File: src/rtl/stack_dump.sv
// stack_dump: debug reader for the data/return stack RAM.
// On start it raises hold (ORed into the CPU wait_state), captures SP once the
// CPU is frozen, walks the stack from top-of-stack downward through the async
// read port and streams each entry on a valid/ready link.
// Optional feature: define STACK_DUMP_ANNOTATE_EN to prefix every dump with a
// header beat carrying the captured SP (zero-extended to the data width).
//
// state  | meaning
// -------+------------------------------------------------------------------
// IDLE   | waiting for start; depth is clamped and latched on start
// FREEZE | hold asserted; SP is stable and captured at the end of this cycle
// LOAD   | rd_data copied into the output register, pointer steps down
// SEND   | beat presented on out_valid, held until out_ready
// DONE   | one-cycle completion pulse, hold already released
module stack_dump #(
    parameter int saddr_width = 8,
    parameter int width       = 16
) (
    input  logic                   clk,
    input  logic                   reset_n,
    input  logic                   start,
    input  logic                   abort,
    input  logic [saddr_width:0]   depth,
    input  logic [saddr_width-1:0] sp,
    output logic [saddr_width-1:0] rd_addr,
    input  logic [width-1:0]       rd_data,
    output logic                   hold,
    output logic                   busy,
    output logic                   out_valid,
    output logic [width-1:0]       out_data,
    output logic                   out_last,
    input  logic                   out_ready,
    output logic                   done
);

    typedef enum logic [2:0] {
        S_IDLE   = 3'd0,
        S_FREEZE = 3'd1,
        S_LOAD   = 3'd2,
        S_SEND   = 3'd3,
        S_DONE   = 3'd4
    } state_t;

    // Full stack size; any larger request is clamped to this.
    localparam logic [saddr_width:0]   MAX_DEPTH = {1'b1, {saddr_width{1'b0}}};
    localparam logic [saddr_width:0]   ONE_CNT   = {{saddr_width{1'b0}}, 1'b1};
    localparam logic [saddr_width-1:0] ONE_ADDR  = {{(saddr_width-1){1'b0}}, 1'b1};

    state_t                 r_state;
    state_t                 w_next;
    logic [saddr_width:0]   r_count;
    logic [saddr_width-1:0] r_ptr;
    logic [saddr_width-1:0] r_rd_addr;
    logic [width-1:0]       r_out_data;
    logic                   r_out_last;
    logic                   r_out_valid;
    logic                   r_hold;
    logic                   r_busy;
    logic                   r_done;

    logic [saddr_width:0]   w_depth_clamped;
    logic [saddr_width-1:0] w_ptr_dec;
    logic                   w_abort;
    logic                   w_handshake;

`ifdef STACK_DUMP_ANNOTATE_EN
    logic [width-1:0]       w_sp_ext;
`endif

    // Request sizing, pointer step and qualified control events.
    always_comb begin
        w_depth_clamped = (depth > MAX_DEPTH) ? MAX_DEPTH : depth;
        w_ptr_dec       = r_ptr - ONE_ADDR;
        w_abort         = abort && (r_state != S_IDLE);
        w_handshake     = (r_state == S_SEND) && out_ready;
    end

`ifdef STACK_DUMP_ANNOTATE_EN
    // Header payload: captured SP widened to the beat width.
    always_comb begin
        w_sp_ext = width'(sp);
    end
`endif

    // State register.
    always_ff @(posedge clk or negedge reset_n) begin
        if (!reset_n) begin
            r_state <= S_IDLE;
        end else begin
            r_state <= w_next;
        end
    end

    // Next-state logic; abort overrides everything outside IDLE.
    always_comb begin
        w_next = r_state;
        case (r_state)
            S_IDLE: begin
                if (start) begin
                    w_next = S_FREEZE;
                end
            end
            S_FREEZE: begin
`ifdef STACK_DUMP_ANNOTATE_EN
                w_next = S_SEND;
`else
                w_next = (r_count != '0) ? S_LOAD : S_DONE;
`endif
            end
            S_LOAD: begin
                w_next = S_SEND;
            end
            S_SEND: begin
                if (out_ready) begin
                    w_next = (r_count != '0) ? S_LOAD : S_DONE;
                end
            end
            S_DONE: begin
                w_next = S_IDLE;
            end
            default: begin
                w_next = S_IDLE;
            end
        endcase
        if (w_abort) begin
            w_next = S_IDLE;
        end
    end

    // Status outputs registered from the next state so they are glitch-free
    // and all drop together on abort or reset.
    always_ff @(posedge clk or negedge reset_n) begin
        if (!reset_n) begin
            r_hold      <= 1'b0;
            r_busy      <= 1'b0;
            r_out_valid <= 1'b0;
            r_done      <= 1'b0;
        end else begin
            r_hold      <= (w_next == S_FREEZE) || (w_next == S_LOAD) ||
                           (w_next == S_SEND);
            r_busy      <= (w_next != S_IDLE);
            r_out_valid <= (w_next == S_SEND);
            r_done      <= (w_next == S_DONE);
        end
    end

    // Datapath: entry count, stack pointer walk, read address and beat data.
    always_ff @(posedge clk or negedge reset_n) begin
        if (!reset_n) begin
            r_count    <= '0;
            r_ptr      <= '0;
            r_rd_addr  <= '0;
            r_out_data <= '0;
            r_out_last <= 1'b0;
        end else begin
            case (r_state)
                S_IDLE: begin
                    if (start) begin
                        r_count <= w_depth_clamped;
                    end
                end
                S_FREEZE: begin
                    // hold was high all of this cycle, so sp is frozen here.
                    r_ptr     <= sp;
                    r_rd_addr <= sp;
`ifdef STACK_DUMP_ANNOTATE_EN
                    r_out_data <= w_sp_ext;
                    r_out_last <= (r_count == '0);
`endif
                end
                S_LOAD: begin
                    r_out_data <= rd_data;
                    r_out_last <= (r_count == ONE_CNT);
                    r_count    <= r_count - ONE_CNT;
                    r_ptr      <= w_ptr_dec;
                    r_rd_addr  <= w_ptr_dec;
                end
                S_SEND: begin
                    if (w_handshake) begin
                        r_out_last <= 1'b0;
                    end
                end
                default: begin
                end
            endcase
            if (w_abort) begin
                r_out_last <= 1'b0;
            end
        end
    end

    assign rd_addr   = r_rd_addr;
    assign hold      = r_hold;
    assign busy      = r_busy;
    assign out_valid = r_out_valid;
    assign out_data  = r_out_data;
    assign out_last  = r_out_last;
    assign done      = r_done;

endmodule

File: config.mk
export PLATFORM = asap7
export DESIGN_NAME = stack_dump
export DESIGN_NICKNAME = d
export VERILOG_FILES = /design/src/rtl/stack_dump.sv
export SDC_FILE = /design/constraint.sdc
export NUM_CORES = 1
export LEC_CHECK = 0
export BUFFER_PORTS_ARGS = -buffer_cell BUFx4_ASAP7_75t_R
export CAP_MARGIN = 20
export CORE_ASPECT_RATIO = 2
export CORE_MARGIN = 2
export CORE_UTILIZATION = 50
export CORNER = TC
export DETAILED_ROUTE_END_ITERATION = 12
export PLACE_DENSITY_LB_ADDON = 0.08
export SLEW_MARGIN = 20
export SYNTH_ARGS = -nofsm -noshare
export SYNTH_HDL_FRONTEND = slang
export SYNTH_SLANG_ARGS = --single-unit
export TNS_END_PERCENT = 30
File: constraint.sdc
# times in ps, capacitances in fF
create_clock -name clk -period 352 [get_ports clk]
set_clock_uncertainty 10 [all_clocks]
set_input_delay 17.6 -clock clk [delete_from_list [all_inputs] [get_ports clk]]
set_output_delay 17.6 -clock clk [all_outputs]
set_load 2 [all_outputs]
; Word level (Yosys, flattened, before mapping)
; Cells that the tools add are included.
[word_totals]
register_bits = 41
in_bits = 38
out_inout_bits = 29
elab_cells = 47
[op_classes]
n_addsub = 2
magnitude_cmp = 1
eq_ne = 10
n_mux = 12
n_reduce_logical = 13
[op_table]
columns = operator, n
row1 = two-way mux 9 bit, 2
row2 = one-hot mux 9 bit (2 select lines), 1
row3 = one-hot mux 8 bit (2 select lines), 1
row4 = "equality test 3 x 2 -> 1 bit, second input constant", 4
row5 = two-way mux 3 bit, 4
row6 = one-hot mux 3 bit (4 select lines), 1
row7 = "equality test 9 x 1 -> 1 bit, second input constant", 1
row8 = "> comparator 9 bit, second input constant", 1
row9 = nonzero test 3 bit, 3
row10 = nonzero test 9 bit, 1
row11 = "subtractor 9 x 1 -> 9 bit, second input constant", 1
row12 = "subtractor 8 x 1 -> 8 bit, second input constant", 1
row13 = "equality test 3 x 1 -> 1 bit, second input constant", 2
row14 = AND reduction 2 bit, 2
row15 = nonzero test 2 bit, 2
row16 = "equality test 3 bit, second input constant", 1
row17 = logical NOT 3 bit, 1
row18 = "!= test 3 bit, second input constant", 1
row19 = logical AND 1 bit, 2
row20 = logical OR 1 bit, 2
row21 = two-way mux 1 bit, 2
row22 = "!= test 2 bit, second input constant", 1
row23 = one-hot mux 1 bit (2 select lines), 1

; Longest topological paths before layout
; Gate-level depths: netlist of the first run.
[logic_depth]
ltp_word = 8
ltp_mapped = 5
mapped_depth_nobuf = 4

; Worst setup path after synthesis of the first run
; Ideal clock, no wire load.
[synth_timing]
path_kind = register to register
from = register done (netlist name)
to = register r_rd_addr[0], in the netlist rd_addr[0]
setup_ps = 26.0
arrival_ps = 201.8
t_required_ps = 316.0
setup_slack_ps = 114.3
path_stages_with_launch = 6
path_buffers = 1
period_less_slack_ps = 237.7
path_cell_list = DFFASRHQNx1 -> AND2x4 -> AND2x2 -> BUFx3 -> AO32x1 -> AOI21x1
[synth_rtl]
columns = element, line
row1 = end signal: assignment, 165  ; r_rd_addr <= sp;
row2 = end signal: assignment, 176  ; r_rd_addr <= w_ptr_dec;
row3 = end: declaration, 53  ; logic [saddr_width-1:0] r_rd_addr;

==> results of run 1 <==
layer usage:
layer | track usage, % | part of all wire (%) | up-vias
M7 | 0 | 0 | -
M4 | 2.55 | 9.6 | 40
M6 | 0 | 0 | 0
M3 | 13.4 | 51 | 164
M1 | - | - | 984
M2 | 12.8 | 33 | 1356
M5 | 2.65 | 5.8 | 0
how the worst max path moves through the flow:
stage	startpoint	end	slack, ps	cells past startpoint
2_1_floorplan	done$_DFF_PN0_	rd_addr[0]$_DFFE_PN0P_	114	5
3_5_place_dp	done$_DFF_PN0_	r_count[4]$_DFFE_PN0P_	73	4
6_report	done$_DFF_PN0_	r_count[4]$_DFFE_PN0P_	68	4
3_3_place_gp	done$_DFF_PN0_	r_count[4]$_DFFE_PN0P_	79	4
4_1_cts	done$_DFF_PN0_	r_count[4]$_DFFE_PN0P_	71	4
5_1_grt	done$_DFF_PN0_	out_data[0]$_DFFE_PN0P_	60	4
cell usage after synthesis (all sizes together):
library cell / number
OA21: 7
OA211: 4
INV: 43
NOR2: 2
AND5: 3
AO221: 5
AO32: 6
NAND3: 1
BUF: 11
AOI211: 2
AO222: 2
AOI22: 3
NAND2: 6
AOI21: 3
OR4: 1
AND2: 8
TIEHI: 1
OR2: 2
OAI21: 5
AND3: 20
OR3: 4
AND4: 7
AO21: 27
DFFASRHQN: 40
cell families after synthesis:
| family | Yosys count | synth area share (%) |
|---|---|---|
| other cells | 1 | 0.142 |
| compound gates | 64 | 22.9 |
| flops | 40 | 49.4 |
| simple gates | 54 | 17.7 |
| buf+inv | 54 | 9.92 |
area by class of cell:
class	count	area (µm²)
inverter	43	1.92
sequential	40	15.2
fill	296	14.2
tap	80	2.33
timing repair buffer	110	9.96
multi-input combinational	118	12.5
clock buffer	8	1.09
tie	40	1.75
report_power, final:
| group | switching, mW | internal [mW] | total, mW |
|---|---|---|---|
| Clock | 0.0445 | 0.0589 | 0.103 |
| Combinational | 0.189 | 0.198 | 0.386 |
| Sequential | 0.0482 | 0.213 | 0.261 |
flip-flops by register name, summed over array words and instances, names as in the netlist:
name and flops:
rd_addr 8, done 1, hold 1, out_last 1
out_data 16, r_count 9, busy 1, r_state 2
out_valid 1
worst max-delay path: cells and delay by family (launching register included):
family | cells | cell delay (ps)
simple gates | 3 | 143
compound gates | 1 | 24
flops | 1 | 84
cell usage in the layout, fill, tap and decap left out, drive strengths merged:
| master | instances |
|---|---|
| OR4 | 1 |
| AOI211 | 2 |
| AND5 | 3 |
| OR3 | 4 |
| NOR2 | 2 |
| NAND2 | 6 |
| AOI22 | 3 |
| AO221 | 5 |
| AND2 | 8 |
| OA21 | 7 |
| INV | 43 |
| BUF | 118 |
| AO222 | 2 |
| AND4 | 7 |
| NAND3 | 1 |
| OA211 | 4 |
| AOI21 | 3 |
| AO21 | 27 |
| TIEHI | 40 |
| OAI21 | 5 |
| OR2 | 2 |
| DFFASRHQN | 40 |
| AND3 | 20 |
| AO32 | 6 |
what timing repair did:
action,4_1_cts,5_1_grt
hold endpoints to repair,71,0
setup buffers,0,0
hold buffers,43,0
resized for setup,0,0
setup endpoints to repair,0,0
==> metrics.csv, run 1 <==
metric;value;unit
largest net degree at the start of global routing;41;
nets@finish;396;
placed inst area;40.5;µm²
final WL;747;µm
share of layout cells above drive strength 1;40.4;%
n_diodes;0;
Port Buf Inserts;66;
M3 wire length;381;µm
final setup violating endpoints;0;
Worst Hold Slack;5.34;ps
initial cell density of the core;52.2;%
Layout Utilization;75.9;%
Die Ht;15.1;µm
largest cells by area after synthesis;DFFASRHQNx1, AO21x1, INVx1;
r2r startpoint;done$_DFF_PN0_;
IO Pins;67;
placed cells;388;
crit share post-route;80.6;%
vias in the first global route;2495;
P per Cell Area;16800;mW/mm²
min-delay src;rd_data[8];
Max Cap Viol;0;
cell area after synthesis;30.7;µm²
Slew @ Worst Pin;193;ps
Setup WS post-layout;68.4;ps
cts bufs inserted;5;
H-tree depth;2;
WL M2;249;µm
Max rail drop VDD;9.45;mV
Synth top area share;49.4;%
P_leak;31.2;nW
Root Buffer;BUFx4;
Clock Latency Late Sink;57;ps
RSZ-0062 raised after global routing;false;
Yosys top cell by area;DFFASRHQNx1;
status;completed;
Final Hold Viols;0;
reg2reg path depth;4;
Startpoint Class;flop;
Min-Delay Endpoint;out_data[8]$_DFFE_PN0P_;
TritonCTS clock tree;done;
row cnt;40;
clock sink count;40;
routability cong.;0.534;
first-pass GRT wire length;1.22;mm
grt ovf;0;
Power Total;751;µW
maximum clock frequency;3530;MHz
Mapped Avg Cell Area;0.144;µm²
count of state elements after synthesis;40;
Horiz. Die Dim;9.54;µm
Layout Cells excl Fill;439;
Detail Route Antenna Nets;0;
CP required;381;ps
Avg WL per Cell;1.70;µm
R2R Path End;r_count[4]$_DFFE_PN0P_;
TNS Setup;0;ps
Final Cell Area;44.7;µm²
hpwl dp;564;µm
worst hold stages;4;
critical path peak fanout;23;
Slowest-stage cell, CP;DFFASRHQNx1;
initial DRC count;51;
core area;58.9;µm²
routed vias/inst;5.79;
crit-path cells;AND2x4, AND2x2, AND3x1, AO221x1;
GRT Overall Usage;6.45;%
Yosys warning total;1;
synthesized instance count;213;
slowest cell delay on critical path;84;ps
Max Buffers Root-to-Sink;2;
DP Worst Slack;73.5;ps
DRC;0;
Worst EP arrival;313;ps
crit path kind;flop to flop;
M4 WL;72;µm
post-synth cell types;30;
area grow syn2layout;45.5;%
clock slew at reported path FFs;24;ps
Slew Viols, Final;0;
via count;2544;
HP Class;input port to flop;
Die Area;144;µm²
fin crit period;284;ps
Worst setup EP type;flop;
sequential fraction of the synthesis area;49.4;%
worst rel slew slack;39.8;%
Pre-antenna DRT Iters;4;
r2r setup slk;68;ps
No activity file was read; power rests on OpenSTA's default activity.
==> run 2: changes to the inputs <==
==> constraint.sdc (replaced) <==
# times in ps, capacitances in fF
create_clock -name clk -period 280 [get_ports clk]
set_clock_uncertainty 10 [all_clocks]
set_input_delay 14 -clock clk [delete_from_list [all_inputs] [get_ports clk]]
set_output_delay 14 -clock clk [all_outputs]
set_load 2 [all_outputs]
==> run 2 against run 1 <==
Global-route usage hardly changed. Combinational power is 33% higher. Sequential share of layout area is 0.34 points lower. Sequential cell count stayed put. Maximum frequency is 9.7% higher. Via count is 0.75% higher. Worst setup slack worse by 47 ps. Final cell count is 1.8% higher. Die area stayed put. Register-to-register slack worse by 47 ps. Largest cell class unchanged.
==> metrics.csv, run 2 (synthesized netlist as in run 1, its figures left out) <==
metric;value;unit
Comb pwr share;54.6;%
Die Ht;15.1;µm
cell family with most CP delay;compound AO/OA/AOI/OAI gates;
P per Cell Area;20800;mW/mm²
Internal;582;µW
Horiz. Die Dim;9.54;µm
Startpoint Class;flop;
fin crit period;259;ps
worst path bufs/invs;0;
routability cong.;0.542;
sw frac;38.1;%
DRC;0;
nets@finish;404;
Detail Route Antenna Nets;0;
grt ovf;0;
Root Buffer;BUFx4;
area grow syn2layout;46.9;%
core area;58.9;µm²
hpwl dp;574;µm
Slew Viols, Final;0;
CP required;321;ps
crit path kind;flop to flop;
H-tree depth;2;
HP Class;input port to flop;
Slowest-stage cell, CP;DFFASRHQNx1;
critical path peak fanout;8;
via count;2563;
Pre-antenna DRT Iters;4;
crit-path cells;AND4x1, AO21x1, OAI21x1, AO221x1;
NetSw;359;µW
fillers;313;
cts bufs inserted;5;
Port Buf Inserts;66;
Setup WS post-layout;21.4;ps
Avg WL per Cell;1.67;µm
share of layout cells above drive strength 1;41.7;%
Slew @ Worst Pin;177;ps
Max rail drop VDD;11.1;mV
routed vias/inst;5.73;
initial cell density of the core;52.2;%
GRT Overall Usage;6.40;%
row cnt;40;
Power Total;940;µW
IO Pins;67;
vias in the first global route;2551;
Worst setup EP type;flop;
sequential power share;33.9;%
Die Area;144;µm²
Max Cap Viol;0;
status;completed;
TNS Setup;0;ps
most frequent cells in the layout;BUFx4, BUFx2, INVx1;
RSZ-0062 raised after global routing;false;
register area;15.2;µm²
worst rel slew slack;44.8;%
clock sink count;40;
final setup violating endpoints;0;
Clock Latency Late Sink;56;ps
footprint of the multi-input gates;12.5;µm²
crit share post-route;92.3;%
Worst EP arrival;300;ps
slowest cell delay on critical path;82;ps
TritonCTS clock tree;done;
max FFs per register;16;
maximum clock frequency;3870;MHz
final WL;747;µm
first-pass GRT wire length;1.21;mm
Max Buffers Root-to-Sink;2;
n_diodes;0;
Layout Utilization;76.6;%
Clk pwr share;11.5;%
commonest non-fill, non-tap cell in the layout;BUFx4;
DP Worst Slack;23.7;ps
P_leak;31.8;nW
clock slew at reported path FFs;23;ps
Final Hold Viols;0;
largest net degree at the start of global routing;41;
initial DRC count;93;
-- run 2: changes by cell type in the layout (fill, tap and decap cells not counted) --
cell | previous run | this run
BUFx10 | 2 | 1
BUFx8 | 1 | 0
BUFx2 | 43 | 45
BUFx3 | 1 | 8
INVx3 | 0 | 1
-- run 2: layout make-up --
cell class	count	area share (%)
tap	80	5.17
clock buffer	7	1.74
tie	40	3.88
multi-input combinational	118	27.6
sequential	40	33.6
timing repair buffer	118	23.6
clock inverter	1	0.161
inverter	43	4.26
-- run 2: layer usage --
metal	track usage (%)	up-vias	routed length (µm)
M1	-	1000	-
M2	11.8	1362	234
M3	14.0	160	402
M4	2.64	41	71
M5	2.62	0	39
M6	0	0	0
M7	0	-	0
-- run 2: worst paths after layout --
check                                        from                       end  slack (ps)  depth (start not counted)
max                          r_state[1]$_DFF_PN0_    r_count[6]$_DFFE_PN0P_          21                          4
min                                   rd_data[15]  out_data[15]$_DFFE_PN0P_           2                          4
max reg2reg                  r_state[1]$_DFF_PN0_    r_count[6]$_DFFE_PN0P_          21                          4
min reg2reg                r_count[8]$_DFFE_PN0P_    r_count[8]$_DFFE_PN0P_          52                          1
max in group asynchronous                 reset_n    r_count[6]$_DFFE_PN0P_         209                          3
min in group asynchronous                 reset_n   out_data[6]$_DFFE_PN0P_          13                          3
-- run 2: through the flow --
step | hold WS (ps) | instances | cell area (µm²)
floorplan | -17.2 | 252 | 32.4
global placement | 26.6 | 395 | 41.1
detailed placement | 26.1 | 395 | 41.1
CTS | 1.53 | 447 | 45.1
global route | 0.943 | 447 | 45.1
finish | 2.38 | 447 | 45.1
-- run 2: timing repair --
| action | in CTS | in global routing |
|---|---|---|
| setup buffers | 0 | 0 |
| hold buffers | 44 | 0 |
| setup endpoints to repair | 0 | 0 |
| resized for setup | 0 | 0 |
| hold endpoints to repair | 72 | 0 |
-- run 2: worst reg2reg max path: stages, from the launching register on --
cell and delay (ps):
DFFASRHQNx1 82, AND4x1 65, AO21x1 48, OAI21x1 19
AO221x1 31
-- run 2: power by group through the flow --
stage	sequential, mW	combinational, mW	clock, mW
final	0.319	0.514	0.108
after global placement	0.323	0.500	0
after floorplan	0.320	0.364	0
after detailed placement	0.324	0.503	0
after CTS	0.319	0.515	0.109
after global routing	0.324	0.540	0.113
==> run 3: changes to the inputs <==
--- a/config.mk
+++ b/config.mk
@@ -8,7 +8,6 @@
 export BUFFER_PORTS_ARGS = -buffer_cell BUFx4_ASAP7_75t_R
 export CAP_MARGIN = 20
 export CORE_ASPECT_RATIO = 2
-export CORE_MARGIN = 2
 export CORE_UTILIZATION = 50
 export CORNER = TC
 export DETAILED_ROUTE_END_ITERATION = 12
==> run 3 against run 2 <==
Final cell count down 0.45%. Count of clock-buffer cells in the layout is the same. Worst setup slack worse by 5.5 ps. Highest routed layer unchanged. Core utilization decreased by 0.90 points. Global-route usage up 2.4 points. Clock power fell by 5%. Critical path depth is the same. Worst hold slack better by 0.68 ps. Register-to-register slack lost 6 ps. Sequential power grew 2%. Sequential share of layout area rose by 0.065 points. Combinational power fell by 2%.
==> metrics.csv, run 3 (synthesized netlist as in run 1, its figures left out) <==
metric;value;unit
R2R Path End;r_count[4]$_DFFE_PN0P_;
nets@finish;403;
TNS Setup;0;ps
DRC;0;
share of layout cells above drive strength 1;41.4;%
Worst setup EP type;flop;
IO Pins;67;
Startpoint Class;flop;
worst rel slew slack;44.7;%
cts bufs inserted;5;
routability cong.;0.503;
fillers;304;
Horiz. Die Dim;7.54;µm
Slew Viols, Final;0;
Avg WL per Cell;1.53;µm
via count;2583;
Slew @ Worst Pin;177;ps
Pre-antenna DRT Iters;4;
largest net degree at the start of global routing;41;
grt ovf;0;
Root Buffer;BUFx4;
Min-Delay Endpoint;done$_DFF_PN0_;
Die Ht;13.1;µm
M4 WL;62;µm
Layout Utilization;75.7;%
commonest non-fill, non-tap cell in the layout;BUFx4;
maximum clock frequency;3790;MHz
P per Cell Area;20700;mW/mm²
status;completed;
M3 wire length;367;µm
clock slew at reported path FFs;22;ps
Max Buffers Root-to-Sink;2;
final setup violating endpoints;0;
first-pass GRT wire length;1.13;mm
core area;59.5;µm²
Setup Buffers After CTS;0;
GRT Overall Usage;8.82;%
DP Worst Slack;18.4;ps
area grow syn2layout;46.7;%
Detail Route Antenna Nets;0;
routed vias/inst;5.80;
crit path kind;flop to flop;
RSZ-0062 raised after global routing;false;
worst hold stages;4;
Clock Latency Late Sink;56;ps
crit share post-route;94.3;%
hpwl dp;513;µm
most frequent cells in the layout;BUFx4, BUFx2, INVx1;
top sig layer;M5;
Max Cap Viol;0;
Setup WS post-layout;15.9;ps
final WL;680;µm
H-tree depth;2;
max FFs per register;16;
row cnt;40;
fin crit period;264;ps
WL M2;217;µm
HP Class;input port to flop;
r2r setup slk;16;ps
Die Area;98.7;µm²
CP required;310;ps
TritonCTS clock tree;done;
vias in the first global route;2598;
Max rail drop VDD;9.74;mV
Worst EP arrival;294;ps
register area;15.2;µm²
P_leak;31.8;nW
clock sink count;40;
footprint of the multi-input gates;12.5;µm²
n_diodes;0;
r2r startpoint;done$_DFF_PN0_;
reg2reg path depth;4;
initial cell density of the core;51.6;%
initial DRC count;61;
Port Buf Inserts;66;
critical path peak fanout;21;
min-delay src;abort;
Final Hold Viols;0;
[run 3: worst max-delay path, cell delays in order, from the launching register on]
cell         delay (ps)
DFFASRHQNx1          77
AND2x4               38
AND2x2               55
AND3x1               42
AO221x1              24
[run 3: layout make-up]
| type | count | share of cell area (%) |
|---|---|---|
| tie | 40 | 3.88 |
| tap | 80 | 5.18 |
| clock buffer | 7 | 1.75 |
| sequential | 40 | 33.7 |
| multi-input combinational | 118 | 27.7 |
| inverter | 43 | 4.27 |
| timing repair buffer | 117 | 23.6 |
[run 3: what timing repair did]
item / 4_1_cts / 5_1_grt
endpoints found under the hold margin: 72 / 0
resized for setup: 0 / 0
hold buffers: 43 / 0
[run 3: metal layers]
layer	vias up	track usage (%)
M1	997	-
M2	1371	16.2
M3	176	19.9
M4	39	3.22
M5	0	3.45
M6	0	0
M7	-	0
[run 3: power by group]
group	total, mW	internal, mW	leakage [nW]	switching, mW
Combinational	0.506	0.262	24.1	0.243
Sequential	0.325	0.267	6.72	0.0573
Clock	0.103	0.0508	0.972	0.0519
Total	0.933	0.581	31.8	0.353
[run 3: per-stage QoR]
stage          power, mW  hold slack [ps]  std cells  area [µm²]
4_1_cts            0.936            0.879        445        45.1
5_1_grt            0.969            0.642        445        45.1
2_1_floorplan      0.684            -17.2        252        32.4
6_report           0.933             3.05        445        45.1
3_5_place_dp       0.825             26.5        395        41.1
3_3_place_gp       0.819             26.8        395        41.1
[run 3: worst max path at each step]
stage,start,to,slack [ps],cells past startpoint
2_1_floorplan,done$_DFF_PN0_,rd_addr[0]$_DFFE_PN0P_,42,5
3_3_place_gp,r_state[1]$_DFF_PN0_,r_count[3]$_DFFE_PN0P_,22,4
3_5_place_dp,done$_DFF_PN0_,r_count[4]$_DFFE_PN0P_,18,4
4_1_cts,done$_DFF_PN0_,r_count[4]$_DFFE_PN0P_,19,4
5_1_grt,done$_DFF_PN0_,r_count[4]$_DFFE_PN0P_,9,4
6_report,done$_DFF_PN0_,r_count[4]$_DFFE_PN0P_,16,4
